[config.mk]
export PLATFORM = ihp-sg13g2
export DESIGN_NAME = pipe_stage_skid_reg
export DESIGN_NICKNAME = d
export VERILOG_FILES = /design/src/rtl/pipe_stage_skid_reg.sv
export SDC_FILE = /design/constraint.sdc
export NUM_CORES = 1
export LEC_CHECK = 0
export BUFFER_PORTS_ARGS = -buffer_cell sg13g2_buf_4
export CAP_MARGIN = 10
export CORE_UTILIZATION = 50
export CTS_BUF_LIST = sg13g2_buf_16
export CTS_CLUSTER_SIZE = 8
export DETAILED_ROUTE_END_ITERATION = 8
export GPL_TIMING_DRIVEN = 0
export HOLD_SLACK_MARGIN = 0.1
export PLACE_DENSITY_LB_ADDON = 0.1
export SYNTH_ARGS = -nofsm -noshare
export SYNTH_HDL_FRONTEND = slang
export SYNTH_SLANG_ARGS = --single-unit
[constraint.sdc]
create_clock -name clk_i -period 1.2 [get_ports clk_i]
set_clock_uncertainty 0.15 [all_clocks]
set_input_delay 0.24 -clock clk_i [delete_from_list [all_inputs] [get_ports clk_i]]
set_output_delay 0.24 -clock clk_i [all_outputs]
set_load 0.05 [all_outputs]
[src/rtl/pipe_stage_skid_reg.sv]
// pipe_stage_skid_reg: valid/ready pipeline register with 2-entry skid, flush and stall counter
module pipe_stage_skid_reg #(
  parameter int CTRL_W = 24,
  parameter int DATA_W = 32,
  parameter int CNT_W  = 16
) (
  input  logic              clk_i,
  input  logic              rst_ni,
  input  logic              flush_i,
  input  logic              in_valid_i,
  output logic              in_ready_o,
  input  logic [CTRL_W-1:0] in_ctrl_i,
  input  logic [DATA_W-1:0] in_data_i,
  output logic              out_valid_o,
  input  logic              out_ready_i,
  output logic [CTRL_W-1:0] out_ctrl_o,
  output logic [DATA_W-1:0] out_data_o,
  input  logic              stat_clr_i,
  output logic [CNT_W-1:0]  stall_cnt_o
);
  logic              m_valid_q, m_valid_d, s_valid_q, s_valid_d;
  logic [CTRL_W-1:0] m_ctrl_q, m_ctrl_d, s_ctrl_q, s_ctrl_d;
  logic [DATA_W-1:0] m_data_q, m_data_d, s_data_q, s_data_d;
  logic [CNT_W-1:0]  cnt_q, cnt_d;
  logic              in_fire, m_take, stall;

  assign in_ready_o  = !s_valid_q;
  assign out_valid_o = m_valid_q;
  assign out_ctrl_o  = m_valid_q ? m_ctrl_q : '0;
  assign out_data_o  = m_data_q;
  assign stall_cnt_o = cnt_q;
  assign in_fire     = in_valid_i & !s_valid_q;
  assign m_take      = !m_valid_q | out_ready_i;
  assign stall       = m_valid_q & !out_ready_i;

  // Next state: skid drains into main before new input; flush drops valids but keeps data.
  always_comb begin
    m_valid_d = m_valid_q;
    m_ctrl_d  = m_ctrl_q;
    m_data_d  = m_data_q;
    s_valid_d = s_valid_q;
    s_ctrl_d  = s_ctrl_q;
    s_data_d  = s_data_q;
    if (flush_i) begin
      m_valid_d = 1'b0;
      s_valid_d = 1'b0;
    end else if (m_take) begin
      m_valid_d = s_valid_q | in_fire;
      m_ctrl_d  = s_valid_q ? s_ctrl_q : in_fire ? in_ctrl_i : m_ctrl_q;
      m_data_d  = s_valid_q ? s_data_q : in_fire ? in_data_i : m_data_q;
      s_valid_d = 1'b0;
    end else if (in_fire) begin
      s_valid_d = 1'b1;
      s_ctrl_d  = in_ctrl_i;
      s_data_d  = in_data_i;
    end
    cnt_d = stat_clr_i ? '0 : (stall && cnt_q != {CNT_W{1'b1}}) ? cnt_q + 1'b1 : cnt_q;
  end

  // State registers; reset empties both entries and clears all payload and the counter.
  always_ff @(posedge clk_i or negedge rst_ni) begin
    if (!rst_ni) begin
      m_valid_q <= 1'b0;
      m_ctrl_q  <= '0;
      m_data_q  <= '0;
      s_valid_q <= 1'b0;
      s_ctrl_q  <= '0;
      s_data_q  <= '0;
      cnt_q     <= '0;
    end else begin
      m_valid_q <= m_valid_d;
      m_ctrl_q  <= m_ctrl_d;
      m_data_q  <= m_data_d;
      s_valid_q <= s_valid_d;
      s_ctrl_q  <= s_ctrl_d;
      s_data_q  <= s_data_d;
      cnt_q     <= cnt_d;
    end
  end
endmodule
[ihp-sg13g2_excerpts/config.mk]
# Excerpt of ihp-sg13g2/config.mk
# The design's config.mk overrides what is set with ?=.
export DONT_USE_CELLS += \
sg13g2_lgcp_1 \
sg13g2_sighold \
sg13g2_slgcp_1 \
sg13g2_dfrbp_2
export CORE_MARGIN ?= 17.5
export PLACE_DENSITY ?= 0.65
export MIN_ROUTING_LAYER    ?= Metal2
export MAX_ROUTING_LAYER    ?= Metal5
[ihp-sg13g2_excerpts/tech.lef]
# Excerpt of ihp-sg13g2/lef/sg13g2_tech.lef
LAYER Metal1
  TYPE ROUTING ;
  DIRECTION HORIZONTAL ;
  PITCH 0.42 ;
  WIDTH 0.16 ;
END Metal1
LAYER Metal2
  TYPE ROUTING ;
  DIRECTION VERTICAL ;
  PITCH 0.48 ;
  WIDTH 0.20 ;
END Metal2
LAYER Metal3
  TYPE ROUTING ;
  DIRECTION HORIZONTAL ;
  PITCH 0.42 ;
  WIDTH 0.20 ;
END Metal3
LAYER Metal4
  TYPE ROUTING ;
  DIRECTION VERTICAL ;
  PITCH 0.48 ;
  WIDTH 0.20 ;
END Metal4
LAYER Metal5
  TYPE ROUTING ;
  DIRECTION HORIZONTAL ;
  PITCH 0.42 ;
  WIDTH 0.20 ;
END Metal5
# Excerpt of ihp-sg13g2/lef/sg13g2_stdcell.lef
SITE CoreSite
  CLASS CORE ;
  SIZE 0.48 BY 3.78 ;
END CoreSite
[ihp-sg13g2_excerpts/setRC.tcl]
# Excerpt of ihp-sg13g2/setRC.tcl
# kohm/um and pF/um, for estimates until the routed wires are extracted.
set_layer_rc -layer Metal2 -resistance 2.53519E-03 -capacitance 1.69121E-04
set_layer_rc -layer Metal3 -resistance 1.54329E-03 -capacitance 1.82832E-04
set_layer_rc -layer Metal4 -resistance 6.31424E-04 -capacitance 1.66454E-04
set_layer_rc -layer Metal5 -resistance 6.84051E-04 -capacitance 8.57431E-05
set_wire_rc -signal -resistance 2.07259E-03 -capacitance 1.73072E-04
set_wire_rc -clock -resistance 2.48603E-03 -capacitance 1.44812E-04
[ihp-sg13g2_excerpts/cells.lib]
/* Parts of the Liberty data used for synthesis and timing (excerpt, values as in the source).
   Cells: for some kinds of gate, the type with the most total area after synthesis of run 1. It
   also covers part of the worst setup path after layout of run 1. Delay tables are given for some
   arcs of that path, cut to the rows and columns near its slews and loads. Everything else is left
   out. */
/* ihp-sg13g2/lib/sg13g2_stdcell_typ_1p20V_25C.lib */
library (sg13g2_stdcell_typ_1p20V_25C) {
  delay_model : table_lookup;
  capacitive_load_unit (1,pf);
  leakage_power_unit : "1pW";
  time_unit : "1ns";
  voltage_unit : "1V";
  nom_temperature : 25;
  nom_voltage : 1.2;
  operating_conditions (sg13g2_stdcell_typ_1p20V_25C) {
    process : 1;
    temperature : 25;
    voltage : 1.2;
  }
  lu_table_template (TIMING_DELAY_7x7ds1) {
    variable_1 : input_net_transition;
    variable_2 : total_output_net_capacitance;
  }
  cell (sg13g2_a21oi_1) {
    area : 9.072;
    cell_leakage_power : 114.477;
    pin (Y) {
      direction : "output";
      function : "!((A1*A2)+B1)";
    }
    pin (A1) {
      direction : "input";
      capacitance : 0.00301392;
    }
    pin (A2) {
      direction : "input";
      capacitance : 0.00304949;
    }
    pin (B1) {
      direction : "input";
      capacitance : 0.00287829;
    }
  }
  cell (sg13g2_and2_1) {
    area : 9.072;
    cell_leakage_power : 137.61;
    pin (X) {
      direction : "output";
      function : "(A*B)";
      timing () {
        related_pin : "A";
        timing_sense : positive_unate;
        timing_type : combinational;
        cell_rise (TIMING_DELAY_7x7ds1) {
          index_1 ("0.0186, 0.0966, 0.174");
          index_2 ("0.001, 0.0234");
          values ( \
            "0.0662975, 0.135082", \
            "0.0984872, 0.168245", \
            "0.119611, 0.190195" \
          );
        }
      }
    }
    pin (A) {
      direction : "input";
      capacitance : 0.00254256;
    }
    pin (B) {
      direction : "input";
      capacitance : 0.00253612;
    }
  }
  cell (sg13g2_buf_16) {
    area : 45.36;
    pin (X) {
      direction : "output";
      function : "A";
      timing () {
        related_pin : "A";
        timing_sense : positive_unate;
        timing_type : combinational;
        cell_rise (TIMING_DELAY_7x7ds1) {
          index_1 ("0.0186, 0.0966");
          index_2 ("0.001, 0.3744");
          values ( \
            "0.0559696, 0.129942", \
            "0.09361, 0.168776" \
          );
        }
      }
    }
    pin (A) {
      direction : "input";
      capacitance : 0.0170499;
    }
  }
  cell (sg13g2_buf_8) {
    area : 23.5872;
    pin (X) {
      direction : "output";
      function : "A";
      timing () {
        related_pin : "A";
        timing_sense : positive_unate;
        timing_type : combinational;
        cell_rise (TIMING_DELAY_7x7ds1) {
          index_1 ("0.0186, 0.0966");
          index_2 ("0.001, 0.1872, 0.312");
          values ( \
            "0.0558704, 0.128711, 0.172578", \
            "0.0936785, 0.167695, 0.211413" \
          );
        }
      }
    }
    pin (A) {
      direction : "input";
      capacitance : 0.00856578;
    }
  }
  cell (sg13g2_dfrbpq_1) {
    area : 48.9888;
    cell_leakage_power : 510.516;
    pin (Q) {
      direction : "output";
      function : "IQ";
    }
    pin (CLK) {
      direction : "input";
      capacitance : 0.00276968;
    }
    pin (D) {
      direction : "input";
      capacitance : 0.00141962;
    }
    pin (RESET_B) {
      direction : "input";
      capacitance : 0.00508666;
    }
    ff (IQ,IQN) {
      clear : "RESET_B'";
      clocked_on : "CLK";
      next_state : "D";
    }
  }
  cell (sg13g2_dfrbpq_2) {
    area : 50.8032;
    pin (Q) {
      direction : "output";
      function : "IQ";
      timing () {
        related_pin : "CLK";
        timing_sense : non_unate;
        timing_type : rising_edge;
        cell_rise (TIMING_DELAY_7x7ds1) {
          index_1 ("0.0186, 0.0966, 0.174");
          index_2 ("0.001, 0.0468");
          values ( \
            "0.167479, 0.239245", \
            "0.205028, 0.276785", \
            "0.230715, 0.302456" \
          );
        }
      }
    }
    pin (CLK) {
      direction : "input";
      capacitance : 0.00277906;
    }
    pin (D) {
      direction : "input";
      capacitance : 0.00142328;
    }
    pin (RESET_B) {
      direction : "input";
      capacitance : 0.00513072;
    }
    ff (IQ,IQN) {
      clear : "RESET_B'";
      clocked_on : "CLK";
      next_state : "D";
    }
  }
  cell (sg13g2_mux2_1) {
    area : 18.144;
    cell_leakage_power : 246.339;
    pin (X) {
      direction : "output";
      function : "(!S*A0)+(S*A1)";
    }
    pin (A0) {
      direction : "input";
      capacitance : 0.00278055;
    }
    pin (A1) {
      direction : "input";
      capacitance : 0.00288461;
    }
    pin (S) {
      direction : "input";
      capacitance : 0.00505031;
    }
  }
}
Word-level counts from Yosys, hierarchy flattened

Index checks and enable logic that the tools add are counted.

Register bits: 130
Output and inout bits: 74
Word-level logic and storage cells: 37
Input port bits: 62

Add/subtract/negate cells: 1
Eq/ne operators: 1
Mux-type cells: 12
Bitwise gates (word level): 6
Reduce and logical (&&, ||, !) cells: 10

Operators with widths:

| cell                                                            | count |
|---|---|
| 24-bit 2-to-1 mux                                               | 3 |
| 32-bit 2-to-1 mux                                               | 2 |
| 16-bit 2-to-1 mux                                               | 2 |
| 16-bit by 1-bit adder with 16-bit output, second input constant | 1 |
| 16-bit != test, second input constant                           | 1 |
| 3-bit AND reduction                                             | 2 |
| 2-bit nonzero test                                              | 3 |
| 1-bit 2-to-1 mux                                                | 5 |
| 1-bit zero test                                                 | 3 |
| 3-bit nonzero test                                              | 1 |
| 1-bit bitwise AND                                               | 2 |
| 1-bit inverter                                                  | 2 |
| 1-bit OR                                                        | 2 |
| 1-bit logical AND                                               | 1 |

Longest topological paths before layout

Gate-level depths: netlist of run 1.

Depth in word-level cells: 5
Depth in mapped cells: 9
Mapped depth without buffers: 4

Least setup slack after synthesis of run 1

OpenSTA, ideal clock, no wires.

Path kind: register to register
From: reg m_valid_q (netlist: out_valid_o)
To: reg cnt_q[13] (netlist: stall_cnt_o[13])
Path buffers: 3
Slack: -0.246 ns
Cell stages (with the launch flop): 8
Setup time: 0.122 ns
Data arrival time: 1.174 ns
Data required time: 0.928 ns
Period minus slack after synthesis: 1.446 ns
Cells stage by stage: dfrbpq_1 -> buf_8 -> nor2b_2 -> buf_8 -> nand4_1 -> buf_4 -> nor4_2 -> mux2_1

Cells in the longest elaborated chain, start to end: 3

Ends and longest elaborated chain:

| element                      | RTL line | RTL |
|---|---|---|
| start, declared              | 21       | `logic m_valid_q, m_valid_d, s_valid_q, s_valid_d;` |
| start signal, assigned       | 71       | `m_valid_q <= m_valid_d;` |
| 1-bit bitwise AND            | 34       | `assign stall = m_valid_q & !out_ready_i;` |
| 1-bit logical AND            | 57       | `cnt_d = stat_clr_i ? '0 : (stall && cnt_q != {CNT_W{1'b1}}) ? cnt_q + 1'b1 : cnt_q;` |
| 2-bit nonzero test (no line) | n/a      |  |
| end signal, assigned         | 77       | `cnt_q <= cnt_d;` |
| end, declared                | 24       | `logic [CNT_W-1:0] cnt_q, cnt_d;` |

No other way between the ends.
A chain may end at the register's enable or synchronous reset.

Worst setup path in the final report of run 1

From: reg m_valid_q (netlist: out_valid_o)
To: out out_ctrl_o[21]

Cells in the longest elaborated chain, start to end: 1

Ends and longest elaborated chain:

| element           | RTL line | RTL |
|---|---|---|
| 24-bit 2-to-1 mux | 29       | `assign out_ctrl_o = m_valid_q ? m_ctrl_q : '0;` |
| end, declared     | 16       | `output logic [CTRL_W-1:0] out_ctrl_o,` |

No other way between the ends.

Cells and area after synthesis of run 1, for the excerpt's cell types

Cells by type:

| cell type                     | count | total area (um^2) |
|---|---|---|
| dfrbpq_1                      | 130   | 6368.5 |
| a21oi_1                       | 125   | 1134.0 |
| mux2_1                        | 60    | 1088.6 |
| and2_1                        | 81    | 734.8 |
| buf_8                         | 15    | 353.8 |
| types not in the excerpt (22) | 151   | 1291.9 |
| total                         | 562   | 10971.7 |

Slew, load and delay along the final worst setup path of run 1

Extracted parasitics: loads include the wires, and delays are computed at the effective capacitance, not at the whole load.

Path kind: register to output
Clock arrival at the launching flip-flop: 0.2830 ns

Arcs:

| cell type | timing arc | edges        | wire delay to the input (ns) | input slew (ns) | fanout | output load (pF) | arc delay (ns) |
|---|---|---|---|---|---|---|---|
| dfrbpq_2  | CLK -> Q   | rise -> rise | 0.0000                       | 0.0190          | 6      | 0.0423           | 0.2320 |
| buf_8     | A -> X     | rise -> rise | 0.0005                       | 0.0955          | 2      | 0.0399           | 0.1083 |
| buf_16    | A -> X     | rise -> rise | 0.0011                       | 0.0352          | 3      | 0.0429           | 0.0720 |
| buf_16    | A -> X     | rise -> rise | 0.0013                       | 0.0249          | 8      | 0.0407           | 0.0667 |
| and2_1    | A -> X     | rise -> rise | 0.0006                       | 0.0239          | 1      | 0.0157           | 0.1136 |
| buf_8     | A -> X     | rise -> rise | 0.0003                       | 0.0744          | 1      | 0.0586           | 0.1051 |

Data arrival time: 0.9856 ns
Data required time: 0.8100 ns
Slack: -0.1756 ns

==> flow_summary.toml, run 1 <==
[finish]
syn2layout_area_growth_pct = 74.0
fin_area_um2 = 19100
fin_nets = 953
final_core_util_pct = 89.9
drive_gt1_share_pct = 45.0
diodes = 0

[clocking]
cts_tree = "built"
cts.path.max_buffers = 3
clock-sinks = 130
clock_latency_ps = 280
cts_buffers = 49
cts_root_buf = "buf_16"
htree_levels = 5
clk_pin_slew_ps = 20

[die]
chipWidth_um = 183
start_util_pct = 51.7
ios = 136
rows = 38
coreArea_um2 = 21200
taps = 0
dieArea_um2 = 33500
die_y_um = 183

[place]
post_dp_cell_area_um2 = 13600
gp_congestion = 0.524
pre_cts_slack_ps = -958
place_hpwl_um = 17800
place.port_buffers = 134

[timing]
finalSetupViolCount = 141
finalCriticalPeriod_ps = 1380
max-slew-margin-rel_pct = 88.6
tightest_slew_ps = 285
max_freq_ghz = 0.727
finalMaxSlewViolations = 0
drv_fanout = 1
setup_slack_ps = -176
hold_viol_final = 0
period_share_pct = 115
fin_setup_tns_ps = -11680
rsz0062_at_grt = "true"

[synth]
synth.avg_cell_area_um2 = 19.5
synth_area_um2 = 11000
yosys_warnings = 1
synth-seq-cells = 130
syn_nets = 624
syn_inst = 562
seq_area_frac_synth_pct = 58.0
synth_cell_types = 27

[power_and_ir_drop]
p_int_w = 0.0139
p_total_w = 0.0175
power.share.clock_pct = 45.7
p_per_area_nw_per_um2 = 916
p_switching_w = 0.00354
seqPwrFrac_pct = 40.9
irDropWorstVdd_v = 0.0128
p_sw_share_pct = 20.3
p_comb_share_pct = 13.4
total_leakage_power_nw = 433

[routing]
viasPerCell = 6.54
finalWirelength_um = 33200
ant_nets = 0
drtPass1Iterations = 5
drt-wirelength-per-cell_um = 37.1
drt-initial-drc-count = 445
drc = 0
vias = 5848

[critical_path]
cp-end-kind = "output port"
r2r-end = "s_ctrl_q[14]"
rrSetupSlack_ps = -170
r2r_start = "out_valid_o"
slowest_delay_ps = 230
crit_path_start_kind = "flop"
crit_type = "reg -> out"
worstPathRequired_ps = 810
cp_cell_sequence = "buf_8 > buf_16 > buf_16 > and2_1 > buf_8"
cp_max_fo = 8
crit_slowest_cell = "dfrbpq_2"
ff2ff_path_depth = 8
arrival_ps = 990

[worst_hold_path]
hold_class = "reg -> reg"
min_from = "out_data_o[23]"
min_to = "out_data_o[23]"
whs_path_depth = 2

[global_route]
grt_first_pass_wirelength_um = 46900
grt_use_total_pct = 12.4
antenna_found_initial = 0
grt_pass1_vias = 6044
grt_max_degree = 17
grt-ovfl-total = 0

[outcome]
status = "finished with violations"
violations = "fanout limit, setup timing"

[job]
cap_violations = 0
==> stage by stage <==
stage	instances	hold WS [ps]
after global routing	894	156
after floorplan	562	130
after CTS	894	131
after global placement	696	141
after detailed placement	756	143
final	894	144
==> cell type report <==
type                    instances  area, um^2
clock buffers                  49        2220
multi-input cells             380        4420
repair buffers                283        5000
plain buffers                  36         973
flip-flops and latches        130        6390
fillers                       476        2140
inverters                      11        61.7
clock inverters                 5        27.2
==> synthesized netlist by cell type <==
cell,n,share of area (%)
or4_1,1,0.13
or3_1,2,0.23
nand3_1,5,0.41
nor2_1,67,4.4
buf_1,14,0.93
dfrbpq_1,130,58
a221oi_1,1,0.13
and2_1,81,6.7
nor4_2,2,0.40
nor3_1,14,1.2
mux2_1,60,9.9
nor2b_2,1,0.12
inv_1,11,0.55
buf_4,3,0.40
and3_1,2,0.23
and4_1,1,0.13
buf_8,15,3.2
nand2_1,3,0.20
nor2b_1,2,0.17
a21oi_2,2,0.26
o21ai_1,5,0.41
nor3_2,2,0.30
nand2b_2,1,0.13
a21o_1,1,0.12
nand4_1,2,0.20
a21oi_1,125,10
buf_2,9,0.74
==> cell usage in the layout (no fill, tap or decap), types with 6 or more instances in the layout <==
| cell type | n |
|---|---|
| buf_2 | 24 |
| nor2_1 | 21 |
| and2_1 | 67 |
| and2_2 | 14 |
| a21oi_2 | 46 |
| a21oi_1 | 81 |
| nor3_1 | 10 |
| dlygate4sd3_1 | 59 |
| inv_1 | 15 |
| mux2_1 | 60 |
| buf_16 | 89 |
| buf_4 | 117 |
| buf_1 | 36 |
| buf_8 | 43 |
| nor2_2 | 46 |
| nor3_2 | 6 |
| dfrbpq_1 | 119 |
| dfrbpq_2 | 11 |
==> registers in the layout, indices dropped and copies added, names as in the netlist <==
register     flops
out_data_o      32
out_valid_o      1
m_ctrl_q        24
s_valid_q        1
s_data_q        32
stall_cnt_o     16
s_ctrl_q        24
==> worst max-delay path, delay by kind of cell (launching register included) <==
kind                   cells  cell delay [ps]
AND/OR/NAND/NOR            1              110
buffers and inverters      4              360
flip-flops                 1              230
==> metal layers <==
layer	wire length [um]	global-route usage [%]	vias to the layer above
Metal3	12800	17.2	268
Metal1	-	-	2698
Metal2	18000	33.8	2882
Metal4	2390	0.561	0
Metal5	0	0	-
==> how the worst max path moves through the flow <==
stage | startpoint | end
CTS | out_valid_o | stall_cnt_o[13]
floorplan | out_valid_o | stall_cnt_o[13]
finish | out_valid_o | out_ctrl_o[21]
global route | out_valid_o | out_ctrl_o[21]
global placement | rst_ni | out_data_o[3]
detailed placement | out_valid_o | out_data_o[16]
==> cells by family (layout without fill, tap and decap cells) <==
group,count (synthesis),count (layout),share of synthesized area (%)
simple gates,186,186,14.9
compound gates,134,134,11.3
flops,130,130,58.0
mux,60,60,9.92
buf+inv,52,384,5.84
==> what timing repair did <==
action                                 in CTS  in global routing
gates resized for setup                   259                 39
setup buffers                              29                  4
setup endpoints to repair                 176                178
pin swaps                                   6                  9
endpoints found under the hold margin     117                  0
hold buffers                               59                  0
==> power by group through the flow <==
stage / sequential [W] / combinational, W / clock (W)
after floorplan: 0.00729 / 0.000709 / 0
after global placement: 0.00705 / 0.00158 / 0
after detailed placement: 0.00707 / 0.00165 / 0
after CTS: 0.00707 / 0.00221 / 0.00793
after global routing: 0.00719 / 0.00245 / 0.00821
final: 0.00715 / 0.00234 / 0.00800
Note: power is estimated with default switching activity, not from simulation.
==> inputs of run 2 (changes only) <==
--- a/config.mk
+++ b/config.mk
@@ -8,8 +8,6 @@
 export BUFFER_PORTS_ARGS = -buffer_cell sg13g2_buf_4
 export CAP_MARGIN = 10
 export CORE_UTILIZATION = 50
-export CTS_BUF_LIST = sg13g2_buf_16
-export CTS_CLUSTER_SIZE = 8
 export DETAILED_ROUTE_END_ITERATION = 8
 export GPL_TIMING_DRIVEN = 0
 export HOLD_SLACK_MARGIN = 0.1
==> run 2 against run 1 <==
Effect of this change: flip-flop and latch count unchanged; largest power group is now registers; the run still ends with fanout limit, setup timing unresolved; critical path depth up 5; utilization shrank 1.5 points; final area down 1.7%; via count grew 1.8%; count of clock-buffer cells in the layout grew 3; sequential power hardly changed; clock power fell by 29%; setup slack lost 75 ps.
==> flow_summary.toml, run 2 (synthesis results as in run 1) <==
[finish]
final_core_util_pct = 88.4
diodes = 0
mostFrequentLayoutCells = "dfrbpq_1 (117), buf_4 (115), buf_8 (79)"
multi_input_area_um2 = 4550
regArea_um2 = 6390
syn2layout_area_growth_pct = 71.1
fillerInstances = 529
fin_nets = 970
drive_gt1_share_pct = 46.9
layout_commonest_cell = "dfrbpq_1"

[routing]
finalWirelength_um = 33000
drtPass1Iterations = 5
drt-wirelength-per-cell_um = 36.2
ant_nets = 0
drt-initial-drc-count = 430
viasPerCell = 6.53
vias = 5953
drc = 0

[die]
rows = 38
chipWidth_um = 183
coreArea_um2 = 21200
ios = 136
taps = 0
die_y_um = 183
start_util_pct = 51.7
dieArea_um2 = 33500

[clocking]
clk_pin_slew_ps = 30
cts_buffers = 49
cts.path.max_buffers = 3
htree_levels = 5
clock-sinks = 130
cts_tree = "built"
clock_latency_ps = 370
cts_root_buf = "buf_8"
cts-hold-fix-buffers = 59

[global_route]
grt_pass1_vias = 5948
grt_first_pass_wirelength_um = 44900
grt_max_degree = 17
grt-ovfl-total = 0
grt_use_total_pct = 11.9
antenna_found_initial = 0

[timing]
finalMaxSlewViolations = 0
whs_ps = 76.2
finalSetupViolCount = 149
period_share_pct = 121
drv_fanout = 1
max_freq_ghz = 0.689
tightest_slew_ps = 270
setup_slack_ps = -251
finalCriticalPeriod_ps = 1450
rsz0062_at_grt = "true"
max-slew-margin-rel_pct = 89.2
hold_viol_final = 0

[outcome]
violations = "fanout limit, setup timing"
status = "finished with violations"

[critical_path]
crit_slowest_cell = "dfrbpq_2"
cp_cell_sequence = "buf_8 > buf_2 > nand2b_2 > nor4_2 > buf_2 > buf_8 > buf_16 > buf_16 > buf_16 > mux2_1"
ff2ff_path_depth = 10
crit_type = "reg -> reg"
r2r-end = "s_ctrl_q[6]"
r2r_start = "out_valid_o"
cp-end-kind = "flop"
cp_max_fo = 8
rrSetupSlack_ps = -250
crit_path_start_kind = "flop"
arrival_ps = 1550
slowest_delay_ps = 190
startpoint = "out_valid_o"
cpMostUsedCell = "buf_16"
worstPathRequired_ps = 1300
critPathCapture = "s_ctrl_q[6]"

[place]
place.port_buffers = 134
pre_cts_slack_ps = -958
place_hpwl_um = 17800
gp_congestion = 0.524

[power_and_ir_drop]
p_switching_w = 0.00319
power.share.clock_pct = 37.5
irDropWorstVdd_v = 0.00890
p_per_area_nw_per_um2 = 810
p_int_w = 0.0120
total_leakage_power_nw = 430
p_total_w = 0.0152
seqPwrFrac_pct = 46.9
p_comb_share_pct = 15.6
p_sw_share_pct = 21.0

[job]
cap_violations = 0

[worst_hold_path]
hold_class = "in -> reg"
## run 2: cell count changes in the layout (fill, tap and decap cells not counted), sizes merged
cell	before	now
buf	309	329
inv	16	13
## run 2: worst min-delay path by stage
stage,start,end,depth (start not counted)
2_1_floorplan,m_ctrl_q[19],m_ctrl_q[19],2
3_3_place_gp,m_ctrl_q[10],m_ctrl_q[10],2
3_5_place_dp,m_ctrl_q[4],m_ctrl_q[4],2
4_1_cts,out_ready_i,stall_cnt_o[0],5
5_1_grt,out_ready_i,s_valid_q,4
6_report,out_ready_i,s_valid_q,4
## run 2: per-stage QoR
stage	setup TNS (ps)	cell area (um^2)	instances
final	-22310	18800	911
after global routing	-29530	18800	911
after CTS	-23280	18100	897
after detailed placement	-99280	13600	756
after global placement	-45950	13100	696
after floorplan	-3770	11200	562
## run 2: power groups by stage
stage / Clock [W] / Combinational, W / Sequential (W)
final: 0.00570 / 0.00238 / 0.00713
after global routing: 0.00591 / 0.00249 / 0.00718
after CTS: 0.00562 / 0.00216 / 0.00706
after detailed placement: 0 / 0.00165 / 0.00707
after global placement: 0 / 0.00158 / 0.00705
after floorplan: 0 / 0.000709 / 0.00729
## run 2: routing by layer
metal | wire (um) | track usage [%] | up-vias
Metal4 | 2020 | 0.775 | 4
Metal2 | 18200 | 32.0 | 2943
Metal1 | - | - | 2724
Metal5 | 24 | 0 | -
Metal3 | 12700 | 16.6 | 282
## run 2: cell type report
| cell class | count | share of cell area, % |
|---|---|---|
| Buffer | 37 | 5.03 |
| Clock buffer | 52 | 8.13 |
| Clock inverter | 2 | 0.0580 |
| Inverter | 11 | 0.348 |
| Multi-Input combinational cell | 380 | 24.2 |
| Sequential cell | 130 | 34.0 |
| Timing Repair Buffer | 299 | 28.2 |
## run 2: what timing repair did
action | 4_1_cts | 5_1_grt
endpoints found under the hold margin | 117 | 1
resized for setup | 248 | 96
pin swaps | 13 | 14
setup endpoints to repair | 164 | 166
setup buffers | 33 | 21
## run 2: critical path: cells and delay by family (launching register included)
kind	cells	cell delay [ps]
buf+inv	7	620
mux	1	170
flops	1	190
simple gates	2	190
==> inputs of run 3 (changes only) <==
--- a/config.mk
+++ b/config.mk
@@ -7,7 +7,7 @@
 export LEC_CHECK = 0
 export BUFFER_PORTS_ARGS = -buffer_cell sg13g2_buf_4
 export CAP_MARGIN = 10
-export CORE_UTILIZATION = 50
+export CORE_UTILIZATION = 40
 export DETAILED_ROUTE_END_ITERATION = 8
 export GPL_TIMING_DRIVEN = 0
 export HOLD_SLACK_MARGIN = 0.1
==> run 3 against run 2 <==
Effect of this change: the flow still finishes with violations (fanout limit, setup timing); clock power decreased by 2%; utilization down 19 points; register-to-register slack better by 60 ps; power is 2.1% lower; flip-flop and latch count unchanged; largest cell class unchanged; highest routed layer unchanged.
==> flow_summary.toml, run 3 (synthesis results as in run 1) <==
[place]
gp_congestion = 0.529
place.port_buffers = 134
place_hpwl_um = 18900
post_dp_cell_area_um2 = 13500
pre_cts_slack_ps = -853

[timing]
rsz0062_at_grt = "true"
max-slew-margin-rel_pct = 89.9
tightest_slew_ps = 253
period_share_pct = 116
finalCriticalPeriod_ps = 1390
max_freq_ghz = 0.720
hold_viol_final = 0
finalMaxSlewViolations = 0
drv_fanout = 1
finalSetupViolCount = 142
setup_slack_ps = -188
fin_setup_tns_ps = -18070

[critical_path]
startpoint = "out_valid_o"
worstPathRequired_ps = 1300
arrival_ps = 1490
crit_path_start_kind = "flop"
slowest_delay_ps = 190
crit_slowest_cell = "dfrbpq_2"
r2r_start = "out_valid_o"
cpMostUsedCell = "buf_8"
worstPathBufferInverterCount = 5
crit_type = "reg -> reg"
cp-end-kind = "flop"
crit_family = "buffers and inverters"
cp_max_fo = 8
cp_cell_sequence = "buf_8 > nor2b_2 > buf_8 > nand4_1 > buf_4 > buf_16 > buf_1 > nor3_2 > mux2_1"

[worst_hold_path]
min_from = "out_ready_i"
hold_class = "in -> reg"

[die]
ios = 136
rows = 43
chipWidth_um = 201
start_util_pct = 40.9
dieArea_um2 = 40200
taps = 0
die_y_um = 201
coreArea_um2 = 26800

[finish]
fillerInstances = 1133
fin_nets = 959
mostFrequentLayoutCells = "dfrbpq_1 (117), buf_4 (115), buf_8 (76), and2_1 (76), a21oi_1 (72)"
fin_area_um2 = 18500
layout_commonest_cell = "dfrbpq_1"
final_core_util_pct = 68.9
drive_gt1_share_pct = 44.8
diodes = 0
syn2layout_area_growth_pct = 68.6

[routing]
drt-wirelength-per-cell_um = 30.2
wl_metal3_um = 11700
drtPass1Iterations = 4
viasPerCell = 5.85
finalWirelength_um = 27200
route.metal4.wl_um = 245
wl_metal2_um = 15200
drc = 0
ant_nets = 0
drt-initial-drc-count = 236
vias = 5250

[job]
cap_violations = 0

[global_route]
groute.layer.metal2.usage_pct = 22.5
grt_max_degree = 17
grt-ovfl-total = 0
grtUsagemetal3_pct = 14.2
busiest_layer = "Metal2"
grt_pass1_vias = 5654
grt_first_pass_wirelength_um = 40900
grt_use_total_pct = 9.01
antenna_found_initial = 0
grtUsagemetal4_pct = 0.144

[outcome]
status = "finished with violations"
violations = "fanout limit, setup timing"

[clocking]
clock_latency_ps = 370
cts_root_buf = "buf_8"
cts_tree = "built"
cts.path.max_buffers = 3
htree_levels = 5
clock-sinks = 130
cts_buffers = 49
clk_pin_slew_ps = 30
cts-hold-fix-buffers = 59

[power_and_ir_drop]
irDropWorstVdd_v = 0.00741
p_total_w = 0.0149
p_per_area_nw_per_um2 = 805
total_leakage_power_nw = 761
run 3: cell count changes in the layout (fill, tap and decap cells not counted):
cell / before / now
and2_2: 12 / 5
nor2_2: 55 / 49
nor3_2: 12 / 10
buf_8: 79 / 76
nor3_1: 4 / 6
buf_1: 55 / 51
nor2_1: 12 / 18
buf_16: 59 / 57
and3_2: 1 / 0
and2_1: 69 / 76
and3_1: 1 / 2
buf_2: 21 / 17
run 3: path summary, 6_finish.rpt:
path	slack [ps]	depth (start not counted)	endpoint
setup / recovery	-190	9	stall_cnt_o[9]
hold / removal	110	5	s_valid_q
setup reg to reg	-190	9	stall_cnt_o[9]
hold reg to reg	150	2	m_ctrl_q[9]
max in group asynchronous	60	5	s_ctrl_q[20]
min in group asynchronous	290	3	stall_cnt_o[9]
run 3: metrics by stage:
| stage | hold slack [ps] | std cells |
|---|---|---|
| after floorplan | 130 | 562 |
| after global placement | 142 | 696 |
| after detailed placement | 143 | 755 |
| after CTS | 95.3 | 887 |
| after global routing | 96.4 | 898 |
| final | 113 | 898 |
run 3: area by class of cell:
class,count,area (um^2),area share (%)
inverter,11,65.3,0.353
buffer,34,849,4.59
sequential,130,6390,34.6
clock inverter,2,10.9,0.0588
clock buffer,50,1510,8.17
multi-input combinational,380,4500,24.3
timing repair buffer,291,5170,28.0
run 3: what timing repair did:
item,4_1_cts,5_1_grt
setup endpoints to repair,146,161
pin swaps,9,17
resized for setup,231,80
setup buffers,24,19
hold endpoints to repair,117,1
run 3: where the power goes:
| part | internal, W | switching (W) | total [W] |
|---|---|---|---|
| Combinational | 0.00121 | 0.00102 | 0.00223 |
| Sequential | 0.00679 | 0.000287 | 0.00708 |
| Clock | 0.00396 | 0.00162 | 0.00557 |
run 3: worst reg2reg max path, delay by kind of cell, from the launching register on:
family	cells	stage delay, ps
DFF	1	190
muxes	1	170
buffers and inverters	5	450
and+or+nand+nor	3	330
run 3: layer usage:
metal   part of all wire (%)  up-vias
Metal3                    43       67
Metal5                 0.026        -
Metal2                    56     2479
Metal4                  0.90        2
Metal1                     -     2702
